**src/rtl/block_move_pkg.sv**
```systemverilog
// Shared types and constants for the block move/swap unit.
package block_move_pkg;

    localparam int unsigned BMU_DATA_W   = 32;
    localparam int unsigned BMU_ADDR_W   = 8;
    localparam int unsigned BMU_LEN_W    = 8;
    localparam int unsigned BMU_FLAG_W   = 8;
    localparam int unsigned BMU_SEL_W    = $clog2(BMU_FLAG_W);
    localparam int unsigned BMU_CYC_COPY = 2;
    localparam int unsigned BMU_CYC_SWAP = 4;

    typedef enum logic {
        BMU_COPY = 1'b0,
        BMU_SWAP = 1'b1
    } bmu_mode_e;

    typedef enum logic [3:0] {
        S_IDLE,
        S_PTR_S_RD,
        S_PTR_S_CAP,
        S_PTR_D_RD,
        S_PTR_D_CAP,
        S_RD,
        S_WR,
        S_RD_A,
        S_RD_B,
        S_WR_A,
        S_WR_B,
        S_DONE
    } bmu_state_e;

    typedef struct packed {
        bmu_mode_e              mode;
        logic [BMU_ADDR_W-1:0]  src;
        logic [BMU_ADDR_W-1:0]  dst;
        logic                   src_ptr;
        logic                   dst_ptr;
        logic [BMU_LEN_W-1:0]   len;
        logic                   cond_en;
        logic [BMU_SEL_W-1:0]   cond_sel;
        logic                   cond_val;
    } bmu_cmd_t;

    // First per-word state once both bases are known.
    function automatic bmu_state_e bmu_word_start(input bmu_mode_e mode);
        return (mode == BMU_SWAP) ? S_RD_A : S_RD;
    endfunction

endpackage

```
**src/rtl/block_move_unit_if.sv**
```systemverilog
// Command handshake plus register-file port bundle of the block move unit.
interface block_move_unit_if
    import block_move_pkg::*;
#(
    parameter int unsigned DATA_W = BMU_DATA_W,
    parameter int unsigned ADDR_W = BMU_ADDR_W,
    parameter int unsigned LEN_W  = BMU_LEN_W,
    parameter int unsigned FLAG_W = BMU_FLAG_W
);
    localparam int unsigned SEL_W = $clog2(FLAG_W);

    logic              cmd_valid;
    logic              cmd_ready;
    logic              cmd_mode;
    logic [ADDR_W-1:0] cmd_src;
    logic [ADDR_W-1:0] cmd_dst;
    logic              cmd_src_ptr;
    logic              cmd_dst_ptr;
    logic [LEN_W-1:0]  cmd_len;
    logic              cmd_cond_en;
    logic [SEL_W-1:0]  cmd_cond_sel;
    logic              cmd_cond_val;
    logic [FLAG_W-1:0] flags;
    logic              rf_re;
    logic [ADDR_W-1:0] rf_raddr;
    logic [DATA_W-1:0] rf_rdata;
    logic              rf_we;
    logic [ADDR_W-1:0] rf_waddr;
    logic [DATA_W-1:0] rf_wdata;
    logic              busy;
    logic              done;
    logic              done_skipped;

    modport slave (
        input  cmd_valid, cmd_mode, cmd_src, cmd_dst, cmd_src_ptr, cmd_dst_ptr, cmd_len,
               cmd_cond_en, cmd_cond_sel, cmd_cond_val, flags, rf_rdata,
        output cmd_ready, rf_re, rf_raddr, rf_we, rf_waddr, rf_wdata, busy, done, done_skipped
    );

    modport master (
        output cmd_valid, cmd_mode, cmd_src, cmd_dst, cmd_src_ptr, cmd_dst_ptr, cmd_len,
               cmd_cond_en, cmd_cond_sel, cmd_cond_val, flags, rf_rdata,
        input  cmd_ready, rf_re, rf_raddr, rf_we, rf_waddr, rf_wdata, busy, done, done_skipped
    );

endinterface

```
**src/rtl/bmu_addr_gen.sv**
```systemverilog
// Base/counter address generator; BMU_REVERSE_COPY_EN enables descending COPY for dst-above-src overlap.
module bmu_addr_gen
    import block_move_pkg::*;
#(
    parameter int unsigned ADDR_W = BMU_ADDR_W,
    parameter int unsigned LEN_W  = BMU_LEN_W
) (
    input  logic              clk,
    input  logic              rst,
    input  logic              load,
    input  logic              ld_src_ptr,
    input  logic              ld_dst_ptr,
    input  logic              step,
    input  bmu_mode_e         mode,
    input  logic [ADDR_W-1:0] src_in,
    input  logic [ADDR_W-1:0] dst_in,
    input  logic [LEN_W-1:0]  len_in,
    input  logic [ADDR_W-1:0] ptr_word,
    output logic [ADDR_W-1:0] src_base,
    output logic [ADDR_W-1:0] dst_base,
    output logic [ADDR_W-1:0] src_addr,
    output logic [ADDR_W-1:0] dst_addr,
    output logic              last_word
);
`ifdef BMU_REVERSE_COPY_EN
    localparam bit REV_EN = 1'b1;
`else
    localparam bit REV_EN = 1'b0;
`endif
    localparam int unsigned CMP_W = ((ADDR_W > LEN_W) ? ADDR_W : LEN_W) + 1;

    logic [LEN_W-1:0]  len_q;
    logic [LEN_W-1:0]  cnt_q;
    logic [LEN_W-1:0]  offset;
    logic [ADDR_W-1:0] diff;
    logic              rev;

    always_ff @(posedge clk) begin
        if (rst) begin
            src_base <= '0;
            dst_base <= '0;
            len_q    <= '0;
            cnt_q    <= '0;
        end else begin
            if (load) begin
                src_base <= src_in;
                dst_base <= dst_in;
                len_q    <= len_in;
                cnt_q    <= '0;
            end
            if (ld_src_ptr) src_base <= ptr_word;
            if (ld_dst_ptr) dst_base <= ptr_word;
            if (step)       cnt_q    <= cnt_q + LEN_W'(1);
        end
    end

    // Bases are stable during the word phase, so direction follows resolved pointers.
    assign diff   = dst_base - src_base;
    assign rev    = REV_EN && (mode == BMU_COPY) && (diff != '0)
                    && (CMP_W'(diff) < CMP_W'(len_q));
    assign offset = rev ? (len_q - LEN_W'(1) - cnt_q) : cnt_q;

    assign src_addr  = src_base + ADDR_W'(offset);
    assign dst_addr  = dst_base + ADDR_W'(offset);
    assign last_word = (cnt_q == (len_q - LEN_W'(1)));

endmodule

```
**src/rtl/block_move_unit.sv**
```systemverilog
// Sequential block COPY/SWAP over the exe-env register file, one access per cycle.
// Optional BMU_REVERSE_COPY_EN (see bmu_addr_gen) gives memmove-style COPY.
module block_move_unit
    import block_move_pkg::*;
#(
    parameter int unsigned DATA_W = BMU_DATA_W,
    parameter int unsigned ADDR_W = BMU_ADDR_W,
    parameter int unsigned LEN_W  = BMU_LEN_W,
    parameter int unsigned FLAG_W = BMU_FLAG_W
) (
    input  logic             clk,
    input  logic             rst,
    block_move_unit_if.slave bus
);
    localparam int unsigned SEL_W = $clog2(FLAG_W);

    bmu_state_e        state_q;
    bmu_state_e        state_d;
    bmu_cmd_t          cmd_in;
    bmu_mode_e         mode_q;
    logic              dst_ptr_q;
    logic              skip_q;
    logic [DATA_W-1:0] a_q;
    logic [SEL_W-1:0]  cond_sel;
    logic              accept;
    logic              cond_fail;
    logic              ld_src_ptr;
    logic              ld_dst_ptr;
    logic              step;
    logic              cap_a;
    logic [ADDR_W-1:0] src_base;
    logic [ADDR_W-1:0] dst_base;
    logic [ADDR_W-1:0] src_addr;
    logic [ADDR_W-1:0] dst_addr;
    logic              last_word;

    always_comb begin
        cmd_in.mode     = bmu_mode_e'(bus.cmd_mode);
        cmd_in.src      = BMU_ADDR_W'(bus.cmd_src);
        cmd_in.dst      = BMU_ADDR_W'(bus.cmd_dst);
        cmd_in.src_ptr  = bus.cmd_src_ptr;
        cmd_in.dst_ptr  = bus.cmd_dst_ptr;
        cmd_in.len      = BMU_LEN_W'(bus.cmd_len);
        cmd_in.cond_en  = bus.cmd_cond_en;
        cmd_in.cond_sel = BMU_SEL_W'(bus.cmd_cond_sel);
        cmd_in.cond_val = bus.cmd_cond_val;
    end

    assign cond_sel  = SEL_W'(cmd_in.cond_sel);
    assign cond_fail = cmd_in.cond_en && (bus.flags[cond_sel] != cmd_in.cond_val);
    assign accept    = bus.cmd_valid && (state_q == S_IDLE);

    bmu_addr_gen #(
        .ADDR_W (ADDR_W),
        .LEN_W  (LEN_W)
    ) u_addr_gen (
        .clk        (clk),
        .rst        (rst),
        .load       (accept),
        .ld_src_ptr (ld_src_ptr),
        .ld_dst_ptr (ld_dst_ptr),
        .step       (step),
        .mode       (mode_q),
        .src_in     (ADDR_W'(cmd_in.src)),
        .dst_in     (ADDR_W'(cmd_in.dst)),
        .len_in     (LEN_W'(cmd_in.len)),
        .ptr_word   (bus.rf_rdata[ADDR_W-1:0]),
        .src_base   (src_base),
        .dst_base   (dst_base),
        .src_addr   (src_addr),
        .dst_addr   (dst_addr),
        .last_word  (last_word)
    );

    // Command attributes and the swap holding register.
    always_ff @(posedge clk) begin
        if (rst) begin
            mode_q    <= BMU_COPY;
            dst_ptr_q <= 1'b0;
            skip_q    <= 1'b0;
            a_q       <= '0;
        end else begin
            if (accept) begin
                mode_q    <= cmd_in.mode;
                dst_ptr_q <= cmd_in.dst_ptr;
                skip_q    <= cond_fail;
            end
            if (cap_a) a_q <= bus.rf_rdata;
        end
    end

    always_ff @(posedge clk) begin
        if (rst) state_q <= S_IDLE;
        else     state_q <= state_d;
    end

    always_comb begin
        state_d = state_q;
        unique case (state_q)
            S_IDLE: begin
                if (accept) begin
                    if (cond_fail || (cmd_in.len == '0)) state_d = S_DONE;
                    else if (cmd_in.src_ptr)             state_d = S_PTR_S_RD;
                    else if (cmd_in.dst_ptr)             state_d = S_PTR_D_RD;
                    else                                 state_d = bmu_word_start(cmd_in.mode);
                end
            end
            S_PTR_S_RD:  state_d = S_PTR_S_CAP;
            S_PTR_S_CAP: state_d = dst_ptr_q ? S_PTR_D_RD : bmu_word_start(mode_q);
            S_PTR_D_RD:  state_d = S_PTR_D_CAP;
            S_PTR_D_CAP: state_d = bmu_word_start(mode_q);
            S_RD:        state_d = S_WR;
            S_WR:        state_d = last_word ? S_DONE : S_RD;
            S_RD_A:      state_d = S_RD_B;
            S_RD_B:      state_d = S_WR_A;
            S_WR_A:      state_d = S_WR_B;
            S_WR_B:      state_d = last_word ? S_DONE : S_RD_A;
            S_DONE:      state_d = S_IDLE;
            default:     state_d = S_IDLE;
        endcase
    end

    always_comb begin
        bus.cmd_ready    = 1'b0;
        bus.busy         = 1'b1;
        bus.done         = 1'b0;
        bus.done_skipped = 1'b0;
        bus.rf_re        = 1'b0;
        bus.rf_raddr     = '0;
        bus.rf_we        = 1'b0;
        bus.rf_waddr     = '0;
        bus.rf_wdata     = '0;
        ld_src_ptr       = 1'b0;
        ld_dst_ptr       = 1'b0;
        step             = 1'b0;
        cap_a            = 1'b0;
        unique case (state_q)
            S_IDLE: begin
                bus.cmd_ready = 1'b1;
                bus.busy      = 1'b0;
            end
            S_PTR_S_RD:  begin bus.rf_re = 1'b1; bus.rf_raddr = src_base; end
            S_PTR_S_CAP: ld_src_ptr = 1'b1;
            S_PTR_D_RD:  begin bus.rf_re = 1'b1; bus.rf_raddr = dst_base; end
            S_PTR_D_CAP: ld_dst_ptr = 1'b1;
            S_RD:        begin bus.rf_re = 1'b1; bus.rf_raddr = src_addr; end
            S_WR: begin
                bus.rf_we    = 1'b1;
                bus.rf_waddr = dst_addr;
                bus.rf_wdata = bus.rf_rdata;
                step         = !last_word;
            end
            S_RD_A:      begin bus.rf_re = 1'b1; bus.rf_raddr = src_addr; end
            S_RD_B: begin
                bus.rf_re    = 1'b1;
                bus.rf_raddr = dst_addr;
                cap_a        = 1'b1;
            end
            S_WR_A: begin
                bus.rf_we    = 1'b1;
                bus.rf_waddr = src_addr;
                bus.rf_wdata = bus.rf_rdata;
            end
            S_WR_B: begin
                bus.rf_we    = 1'b1;
                bus.rf_waddr = dst_addr;
                bus.rf_wdata = a_q;
                step         = !last_word;
            end
            S_DONE: begin
                bus.done         = 1'b1;
                bus.done_skipped = skip_q;
            end
            default: ;
        endcase
        // Reset aborts immediately: no access may land on the reset edge.
        if (rst) begin
            bus.rf_re = 1'b0;
            bus.rf_we = 1'b0;
        end
    end

endmodule
```
**src/flat_wrapper.sv**
```systemverilog
// flat-port wrapper written by rule: the top's interface ports become plain ports
module block_move_unit_flat import block_move_pkg::*;
#(
    parameter int unsigned DATA_W = BMU_DATA_W,
    parameter int unsigned ADDR_W = BMU_ADDR_W,
    parameter int unsigned LEN_W  = BMU_LEN_W,
    parameter int unsigned FLAG_W = BMU_FLAG_W
)
  (clk, rst, bus_cmd_valid, bus_cmd_mode, bus_cmd_src, bus_cmd_dst, bus_cmd_src_ptr, bus_cmd_dst_ptr, bus_cmd_len, bus_cmd_cond_en, bus_cmd_cond_sel, bus_cmd_cond_val, bus_flags, bus_rf_rdata, bus_cmd_ready, bus_rf_re, bus_rf_raddr, bus_rf_we, bus_rf_waddr, bus_rf_wdata, bus_busy, bus_done, bus_done_skipped);
  block_move_unit_if #(.DATA_W(DATA_W), .ADDR_W(ADDR_W), .LEN_W(LEN_W), .FLAG_W(FLAG_W)) bus_i ();
  input  logic clk;
  input  logic rst;
  input wire logic [$bits(bus_i.cmd_valid)-1:0] bus_cmd_valid;
  input wire logic [$bits(bus_i.cmd_mode)-1:0] bus_cmd_mode;
  input wire logic [$bits(bus_i.cmd_src)-1:0] bus_cmd_src;
  input wire logic [$bits(bus_i.cmd_dst)-1:0] bus_cmd_dst;
  input wire logic [$bits(bus_i.cmd_src_ptr)-1:0] bus_cmd_src_ptr;
  input wire logic [$bits(bus_i.cmd_dst_ptr)-1:0] bus_cmd_dst_ptr;
  input wire logic [$bits(bus_i.cmd_len)-1:0] bus_cmd_len;
  input wire logic [$bits(bus_i.cmd_cond_en)-1:0] bus_cmd_cond_en;
  input wire logic [$bits(bus_i.cmd_cond_sel)-1:0] bus_cmd_cond_sel;
  input wire logic [$bits(bus_i.cmd_cond_val)-1:0] bus_cmd_cond_val;
  input wire logic [$bits(bus_i.flags)-1:0] bus_flags;
  input wire logic [$bits(bus_i.rf_rdata)-1:0] bus_rf_rdata;
  output wire logic [$bits(bus_i.cmd_ready)-1:0] bus_cmd_ready;
  output wire logic [$bits(bus_i.rf_re)-1:0] bus_rf_re;
  output wire logic [$bits(bus_i.rf_raddr)-1:0] bus_rf_raddr;
  output wire logic [$bits(bus_i.rf_we)-1:0] bus_rf_we;
  output wire logic [$bits(bus_i.rf_waddr)-1:0] bus_rf_waddr;
  output wire logic [$bits(bus_i.rf_wdata)-1:0] bus_rf_wdata;
  output wire logic [$bits(bus_i.busy)-1:0] bus_busy;
  output wire logic [$bits(bus_i.done)-1:0] bus_done;
  output wire logic [$bits(bus_i.done_skipped)-1:0] bus_done_skipped;
  assign bus_i.cmd_valid = bus_cmd_valid;
  assign bus_i.cmd_mode = bus_cmd_mode;
  assign bus_i.cmd_src = bus_cmd_src;
  assign bus_i.cmd_dst = bus_cmd_dst;
  assign bus_i.cmd_src_ptr = bus_cmd_src_ptr;
  assign bus_i.cmd_dst_ptr = bus_cmd_dst_ptr;
  assign bus_i.cmd_len = bus_cmd_len;
  assign bus_i.cmd_cond_en = bus_cmd_cond_en;
  assign bus_i.cmd_cond_sel = bus_cmd_cond_sel;
  assign bus_i.cmd_cond_val = bus_cmd_cond_val;
  assign bus_i.flags = bus_flags;
  assign bus_i.rf_rdata = bus_rf_rdata;
  assign bus_cmd_ready = bus_i.cmd_ready;
  assign bus_rf_re = bus_i.rf_re;
  assign bus_rf_raddr = bus_i.rf_raddr;
  assign bus_rf_we = bus_i.rf_we;
  assign bus_rf_waddr = bus_i.rf_waddr;
  assign bus_rf_wdata = bus_i.rf_wdata;
  assign bus_busy = bus_i.busy;
  assign bus_done = bus_i.done;
  assign bus_done_skipped = bus_i.done_skipped;
  block_move_unit #(.DATA_W(DATA_W), .ADDR_W(ADDR_W), .LEN_W(LEN_W), .FLAG_W(FLAG_W)) u_core (.clk(clk), .rst(rst), .bus(bus_i));
endmodule
```
**config.mk**
```make
export PLATFORM = asap7
export DESIGN_NAME = block_move_unit_flat
export DESIGN_NICKNAME = d
export VERILOG_FILES = /design/src/rtl/block_move_pkg.sv /design/src/rtl/block_move_unit_if.sv /design/src/rtl/bmu_addr_gen.sv /design/src/rtl/block_move_unit.sv /design/src/flat_wrapper.sv
export SDC_FILE = /design/constraint.sdc
export NUM_CORES = 1
export LEC_CHECK = 0
export BUFFER_PORTS_ARGS = -buffer_cell BUFx4_ASAP7_75t_R
export CORE_ASPECT_RATIO = 0.9
export CORE_MARGIN = 0.75
export CORE_UTILIZATION = 50
export CORNER = BC
export DETAILED_ROUTE_END_ITERATION = 8
export PLACE_DENSITY = 0.75
export RECOVER_POWER = 100
export SYNTH_ARGS = -nofsm -noshare
export SYNTH_HDL_FRONTEND = slang
export SYNTH_HIERARCHICAL = 1
export SYNTH_MINIMUM_KEEP_SIZE = 0
export SYNTH_SLANG_ARGS = --single-unit
```
**constraint.sdc**
```tcl
# times in ps, capacitances in fF
create_clock -name clk -period 480 [get_ports clk]
set_input_delay 96 -clock clk [delete_from_list [all_inputs] [get_ports clk]]
set_output_delay 96 -clock clk [all_outputs]
set_load 5 [all_outputs]
```
==> out/results.txt, run 1 <==
die height: 13.1 um
Yosys top cell by area: DFFHQNx1
# Max-Cap Violations: 1
top post-synthesis cells by area: DFFHQNx1, OA211x2, AO32x1, AOI211x1, NAND2x1
Synth Warn #: 34
Data required, critical path: 384 ps
actual slew at the worst max-slew pin: 335 ps
initial DRC count: 227
vias: 6047
Max Clock Skew: 2.65 ps
CTS Sinks: 71
hold_buf cts: 0
DRT Wirelength: 1.65 mm
Final #Nets: 774
Placed Cells incl. Taps: 770
Total GRT Usage: 10.8%
CP startpoint: u_core/u_addr_gen/cnt_q[1]$_SDFFE_PP0P_
top-count cell post-synth: INVx1
CTS tree: built
# Post-CTS Setup Buffers: 0
CTS Buf Count: 9
most common flop cell mapped by yosys: DFFHQNx1
FILL cells: 771
Yosys cell types: 39
max-slew violation count: 55
ys async rst share: 0%
startpoint types: register
Crit Path Max Fanout: 10
end of the critical path: bus_rf_raddr[6]
Avg Cell Area, Syn: 0.122 um2
IO buf count: 128
Final setup viols: 0
setup TNS: 0 ps
die area: 188 um2
sequential fraction of the synthesis area: 27.8%
status: finished with violations
VDD IR max: 3.74 mV
Crit Path Class: register to output port
gr ovfl total: 0
vias in the first global route: 5737
Rows: 42
post-cts sizing count: 0
failing checks: max-capacitance violations, max-slew violations
Slew HR: -4.75%
DR pass1 iterations: 4
initial core utilization: 51.2%
Synth top cells by count: INVx1, DFFHQNx1, OA211x2
IO Count: 129
min Tclk post-route: 448 ps
fin cells: 786
Synth Instances: 609
Hold Crit Class: register to register
R2R Setup Slk: 116 ps
Core ar.: 146 um2
Yosys top cell area share: 27.8%
#FFs+latches synth: 71
Power Density: 13600 mW/mm2
gpl congestion: 0.577
Clock Latency Late Sink: 47 ps
fmax: 2.23 GHz
DRT antenna net count: 0
crit path DAT: 352 ps
HPWL Detailed: 1.23 mm
Final Hold Vio Count: 0
post-synth net total: 686
total design power: 1.21 mW
Area growth syn-to-layout: 18.5%
drt wl/cell: 2.10 um
crit end category: output port
Mapped Area: 74.6 um2
die width: 14.4 um
cell chosen for the clock root: BUFx4
H-tree depth: 3
r2r startpoint: u_core/state_q[0]$_SDFFE_PP0P_
cell leakage power: 59.0 nW
CTS clk-pin slew, worst paths: 18 ps
n_diodes: 0
largest net degree at the start of global routing: 55
worst reg2reg path depth: 7
clock buffer depth: 2
first-pass GRT wire length: 2.66 mm
vias per cell: 7.69
RSZ-0062 raised after global routing: false
drt drc: 0
period utilisation layout: 93.3%
layout cell share with drive strength beyond 1: 45.7%
R2R Path End: u_core/u_addr_gen/cnt_q[7]$_SDFFE_PP0P_
## layout make-up
class | count | area [um2] | share of cell area (%)
clock buffers | 15 | 2.25 | 2.54
clock inverters | 1 | 0.321 | 0.363
inverters | 87 | 3.85 | 4.36
multi-input cells | 396 | 45.4 | 51.4
flip-flops and latches | 71 | 20.7 | 23.4
well taps | 84 | 2.45 | 2.77
repair buffers | 132 | 13.4 | 15.1
## through the flow
step	setup slack [ps]	instance area (um2)	hold slack, ps	utilization, %
6_report	32.2	88.3	45.4	60.6
5_1_grt	21.7	88.3	47.2	60.6
4_1_cts	32.2	88.5	45.6	60.7
3_5_place_dp	85.4	85.9	45.7	59.0
3_3_place_gp	91.5	85.9	44.7	59.0
2_1_floorplan	118	74.6	42.6	-
## where the power goes
part	switching, mW	total (mW)	internal (mW)
combinational	0.301	0.616	0.315
clock	0.0863	0.210	0.124
sequential	0.0666	0.380	0.313
total	0.454	1.21	0.752
## how the worst min path moves through the flow
stage,cells past startpoint,from,end,slack (ps)
4_1_cts,2,u_core/skip_q$_SDFFE_PP0P_,u_core/skip_q$_SDFFE_PP0P_,46
5_1_grt,2,u_core/skip_q$_SDFFE_PP0P_,u_core/skip_q$_SDFFE_PP0P_,47
2_1_floorplan,2,u_core/skip_q$_SDFFE_PP0P_,u_core/skip_q$_SDFFE_PP0P_,43
6_report,2,u_core/skip_q$_SDFFE_PP0P_,u_core/skip_q$_SDFFE_PP0P_,45
3_5_place_dp,2,u_core/skip_q$_SDFFE_PP0P_,u_core/skip_q$_SDFFE_PP0P_,46
3_3_place_gp,2,u_core/skip_q$_SDFFE_PP0P_,u_core/skip_q$_SDFFE_PP0P_,45
## critical path, cell delays in order (launching register included)
cell and delay, ps:
DFFHQNx1 63, INVx1 35, FAx1 29, MAJx2 26, MAJx2 23, MAJx2 21
MAJx2 20, XNOR2x2 19, AO32x1 22, AO221x1 22, BUFx4 22
## layer usage
metal,vias to the layer above,routed length (um),global-route usage (%)
M7,-,0,0
M6,0,0,0
M5,2,96,4.54
M4,107,160,3.07
M3,438,779,21.2
M2,3168,612,23.9
M1,2332,-,-
## flip-flops by register name, indices dropped and copies added (netlist names)
register / flops
u_core/skip_q: 1
u_core/u_addr_gen/dst_base: 8
u_core/dst_ptr_q: 1
u_core/u_addr_gen/src_base: 8
u_core/u_addr_gen/cnt_q: 8
u_core/u_addr_gen/len_q: 8
u_core/mode_q: 1
u_core/a_q: 32
u_core/state_q: 4
## layout by cell type (no fill, tap or decap), types with 2 or more instances in the layout
cell	instances
AND2x2	15
AND3x1	13
AND4x1	3
AND5x1	2
AO21x1	20
AO221x1	12
AO32x1	50
AOI211x1	22
AOI21x1	12
BUFx12	3
BUFx2	3
BUFx3	3
BUFx4	136
DFFHQNx1	71
FAx1	2
INVx1	84
INVx2	3
MAJx2	10
NAND2x1	44
NOR2x1	15
OA211x2	56
OA21x2	15
OA22x2	3
OAI21x1	7
OAI22x1	4
OR2x2	37
OR3x1	9
OR4x1	2
OR5x1	3
XNOR2x1	4
XNOR2x2	19
XOR2x2	12
## logic make-up after synthesis
group	count (synthesis)	synth area share (%)
buf+inv	142	11.3
flops	71	27.8
fa+ha+maj	12	2.31
xor+xnor	35	7.61
compound gates	204	33.5
simple gates	145	17.5
No activity file was read; power rests on OpenSTA's default activity.
==> run 2: changes to the inputs <==
- CORE_MARGIN: 0.75 -> default
==> run 2 against run 1 <==
  * The flow still finishes with violations (max-capacitance violations, max-slew violations)
  * First-iteration DRC count down 13%
  * Sequential power about the same
  * Critical path depth unchanged
  * Cell area down 0.53%
  * Die area up 7.4%
  * Cell count unchanged
  * Clock skew up 0.15 ps
  * Power down 3.0%
  * Core utilization down 0.066 points
  * Register-to-register slack worse by 4 ps
  * Critical path type unchanged
  * Critical endpoint unchanged
  * Largest cell class unchanged
==> out/results.txt, run 2 (synthesized netlist as in run 1, its figures left out) <==
status: finished with violations (unchanged)
failing checks: max-capacitance violations, max-slew violations (unchanged)
period utilisation layout: 93.3% (about the same)
cell leakage power: 58.5 nW (was 59.0 nW)
initial core utilization: 51.4% (was 51.2%)
drt wl/cell: 2.12 um (was 2.10 um)
commonest non-fill, non-tap cell in the layout: BUFx4 (unchanged)
commonest non-fill, non-tap cells in the layout: BUFx4, INVx1, DFFHQNx1 (unchanged)
Total GRT Usage: 10.0% (was 10.8%)
gr ovfl total: 0 (unchanged)
fin area: 87.9 um2 (was 88.3 um2)
Max Clock Skew: 2.80 ps (was 2.65 ps)
R2R Setup Slk: 112 ps (was 116 ps)
VDD IR max: 3.85 mV (was 3.74 mV)
# Max-Cap Violations: 1 (unchanged)
CTS tree: built (unchanged)
Slew HR: -5.85% (was -4.75%)
worst hold start: u_core/skip_q$_SDFFE_PP0P_ (unchanged)
Final WS setup: 32.3 ps (was 32.2 ps)
fin cells: 786 (unchanged)
DRT antenna net count: 0 (unchanged)
Final #Nets: 774 (unchanged)
Area growth syn-to-layout: 17.8% (was 18.5%)
vias: 6014 (was 6047)
Final Hold Vio Count: 0 (unchanged)
IO Count: 129 (unchanged)
HPWL Detailed: 1.24 mm (was 1.23 mm)
Placed Cells incl. Taps: 770 (unchanged)
vias per cell: 7.65 (was 7.69)
Hold Crit Class: register to register (unchanged)
crit path buf inv count: 2 (unchanged)
actual slew at the worst max-slew pin: 339 ps (was 335 ps)
Power Density: 13300 mW/mm2 (was 13600 mW/mm2)
CTS Buf Count: 9 (unchanged)
gpl congestion: 0.592 (was 0.577)
cell chosen for the clock root: BUFx4 (unchanged)
min Tclk post-route: 448 ps (about the same)
die width: 14.9 um (was 14.4 um)
FILL cells: 793 (was 771)
hold_buf cts: 0 (unchanged)
placed inst area: 85.9 um2 (unchanged)
max FFs per register: 32 (unchanged)
first-pass GRT wire length: 2.66 mm (about the same)
Data required, critical path: 384 ps (about the same)
DRT Wirelength: 1.67 mm (was 1.65 mm)
crit path DAT: 352 ps (about the same)
vias in the first global route: 5651 (was 5737)
IO buf count: 128 (unchanged)
die height: 13.6 um (was 13.1 um)
max-slew violation count: 55 (unchanged)
DR pass1 iterations: 4 (unchanged)
n_diodes: 0 (unchanged)
CTS clk-pin slew, worst paths: 19 ps (was 18 ps)
r2r startpoint: u_core/state_q[0]$_SDFFE_PP0P_ (unchanged)
post-cts sizing count: 0 (unchanged)
Slowest-stage cell, CP: DFFHQNx1 (unchanged)
Final setup viols: 0 (unchanged)
Core ar.: 145 um2 (was 146 um2)
setup TNS: 0 ps (unchanged)
Crit Path Class: register to output port (unchanged)
pre-CTS WS: 85.2 ps (was 85.4 ps)
die area: 202 um2 (was 188 um2)
hold slack: 45.6 ps (was 45.4 ps)
CP dominant cell by count: MAJx2 (unchanged)
largest net degree at the start of global routing: 55 (unchanged)
worst reg2reg path depth: 7 (unchanged)
Rows: 42 (unchanged)
startpoint types: register (unchanged)
critical path's top delay family: adder cells (unchanged)
H-tree depth: 3 (unchanged)
clock buffer depth: 2 (unchanged)
RSZ-0062 raised after global routing: false (unchanged)
crit end category: output port (unchanged)
drt drc: 0 (unchanged)
worst hold stages: 2 (unchanged)
fmax: 2.23 GHz (about the same)
Hold EP: u_core/skip_q$_SDFFE_PP0P_ (unchanged)
Clock Latency Late Sink: 48 ps (was 47 ps)
R2R Path End: u_core/u_addr_gen/cnt_q[7]$_SDFFE_PP0P_ (unchanged)
# Post-CTS Setup Buffers: 0 (unchanged)
initial DRC count: 197 (was 227)
layout cell share with drive strength beyond 1: 45.7% (unchanged)
Crit Path Max Fanout: 10 (unchanged)
Cell Chain, Critical Path: INVx1 > FAx1 > MAJx2 > MAJx2 > MAJx2 > MAJx2 > XNOR2x2 > AO32x1 > AO221x1 > BUFx4 (unchanged)
Biggest register: u_core/a_q (unchanged)
crit-path max cell delay: 63 ps (about the same)
CTS Sinks: 71 (unchanged)
run 2: cell types whose count changed in the layout (fill, tap and decap cells not counted):
cell    change
BUFx4       +1
BUFx2       +1
INVx3       +2
BUFx12      -3
BUFx3       -1
run 2: layout make-up:
class / count / area [um2] / area share, %
Clock inverter: 3 / 0.467 / 0.531
Multi-Input combinational cell: 396 / 45.4 / 51.7
Inverter: 87 / 3.85 / 4.38
Timing Repair Buffer: 132 / 13.4 / 15.2
Clock buffer: 13 / 1.62 / 1.84
Sequential cell: 71 / 20.7 / 23.6
Tap cell: 84 / 2.45 / 2.79
run 2: layer usage:
layer  GRT usage (%)  vias to the layer above  wire length (um)
M3              18.9                      442               771
M6                 0                        0                 0
M7                 0                        -                 0
M5              3.86                        0                77
M2              23.1                     3143               643
M4              3.24                       99               175
M1                 -                     2330                 -
run 2: per-stage QoR:
stage | power, mW | utilization, %
after floorplan | 0.917 | -
after global placement | 0.986 | 59.2
after detailed placement | 0.995 | 59.2
after CTS | 1.16 | 60.6
after global routing | 1.20 | 60.5
final | 1.17 | 60.5
run 2: where the power goes:
group	internal, mW	leakage, nW	switching, mW
Clock	0.0867	1.51	0.0865
Combinational	0.315	45.3	0.301
Sequential	0.313	11.6	0.0664
run 2: how the worst max path moves through the flow:
| stage | startpoint | cells after the start | end |
|---|---|---|---|
| floorplan | u_core/u_addr_gen/cnt_q[0]$_SDFFE_PP0P_ | 10 | bus_rf_raddr[6] |
| global placement | u_core/u_addr_gen/cnt_q[1]$_SDFFE_PP0P_ | 10 | bus_rf_raddr[6] |
| detailed placement | u_core/u_addr_gen/cnt_q[1]$_SDFFE_PP0P_ | 10 | bus_rf_raddr[6] |
| CTS | u_core/u_addr_gen/cnt_q[1]$_SDFFE_PP0P_ | 10 | bus_rf_raddr[6] |
| global route | u_core/u_addr_gen/cnt_q[1]$_SDFFE_PP0P_ | 10 | bus_rf_raddr[6] |
| finish | u_core/u_addr_gen/cnt_q[1]$_SDFFE_PP0P_ | 10 | bus_rf_raddr[6] |
run 2: worst reg2reg max path, delay by kind of cell (launching register included):
| kind | cells | stage delay, ps |
|---|---|---|
| buf+inv | 1 | 110 |
| compound gates | 1 | 8 |
| simple gates | 5 | 182 |
| flops | 1 | 56 |
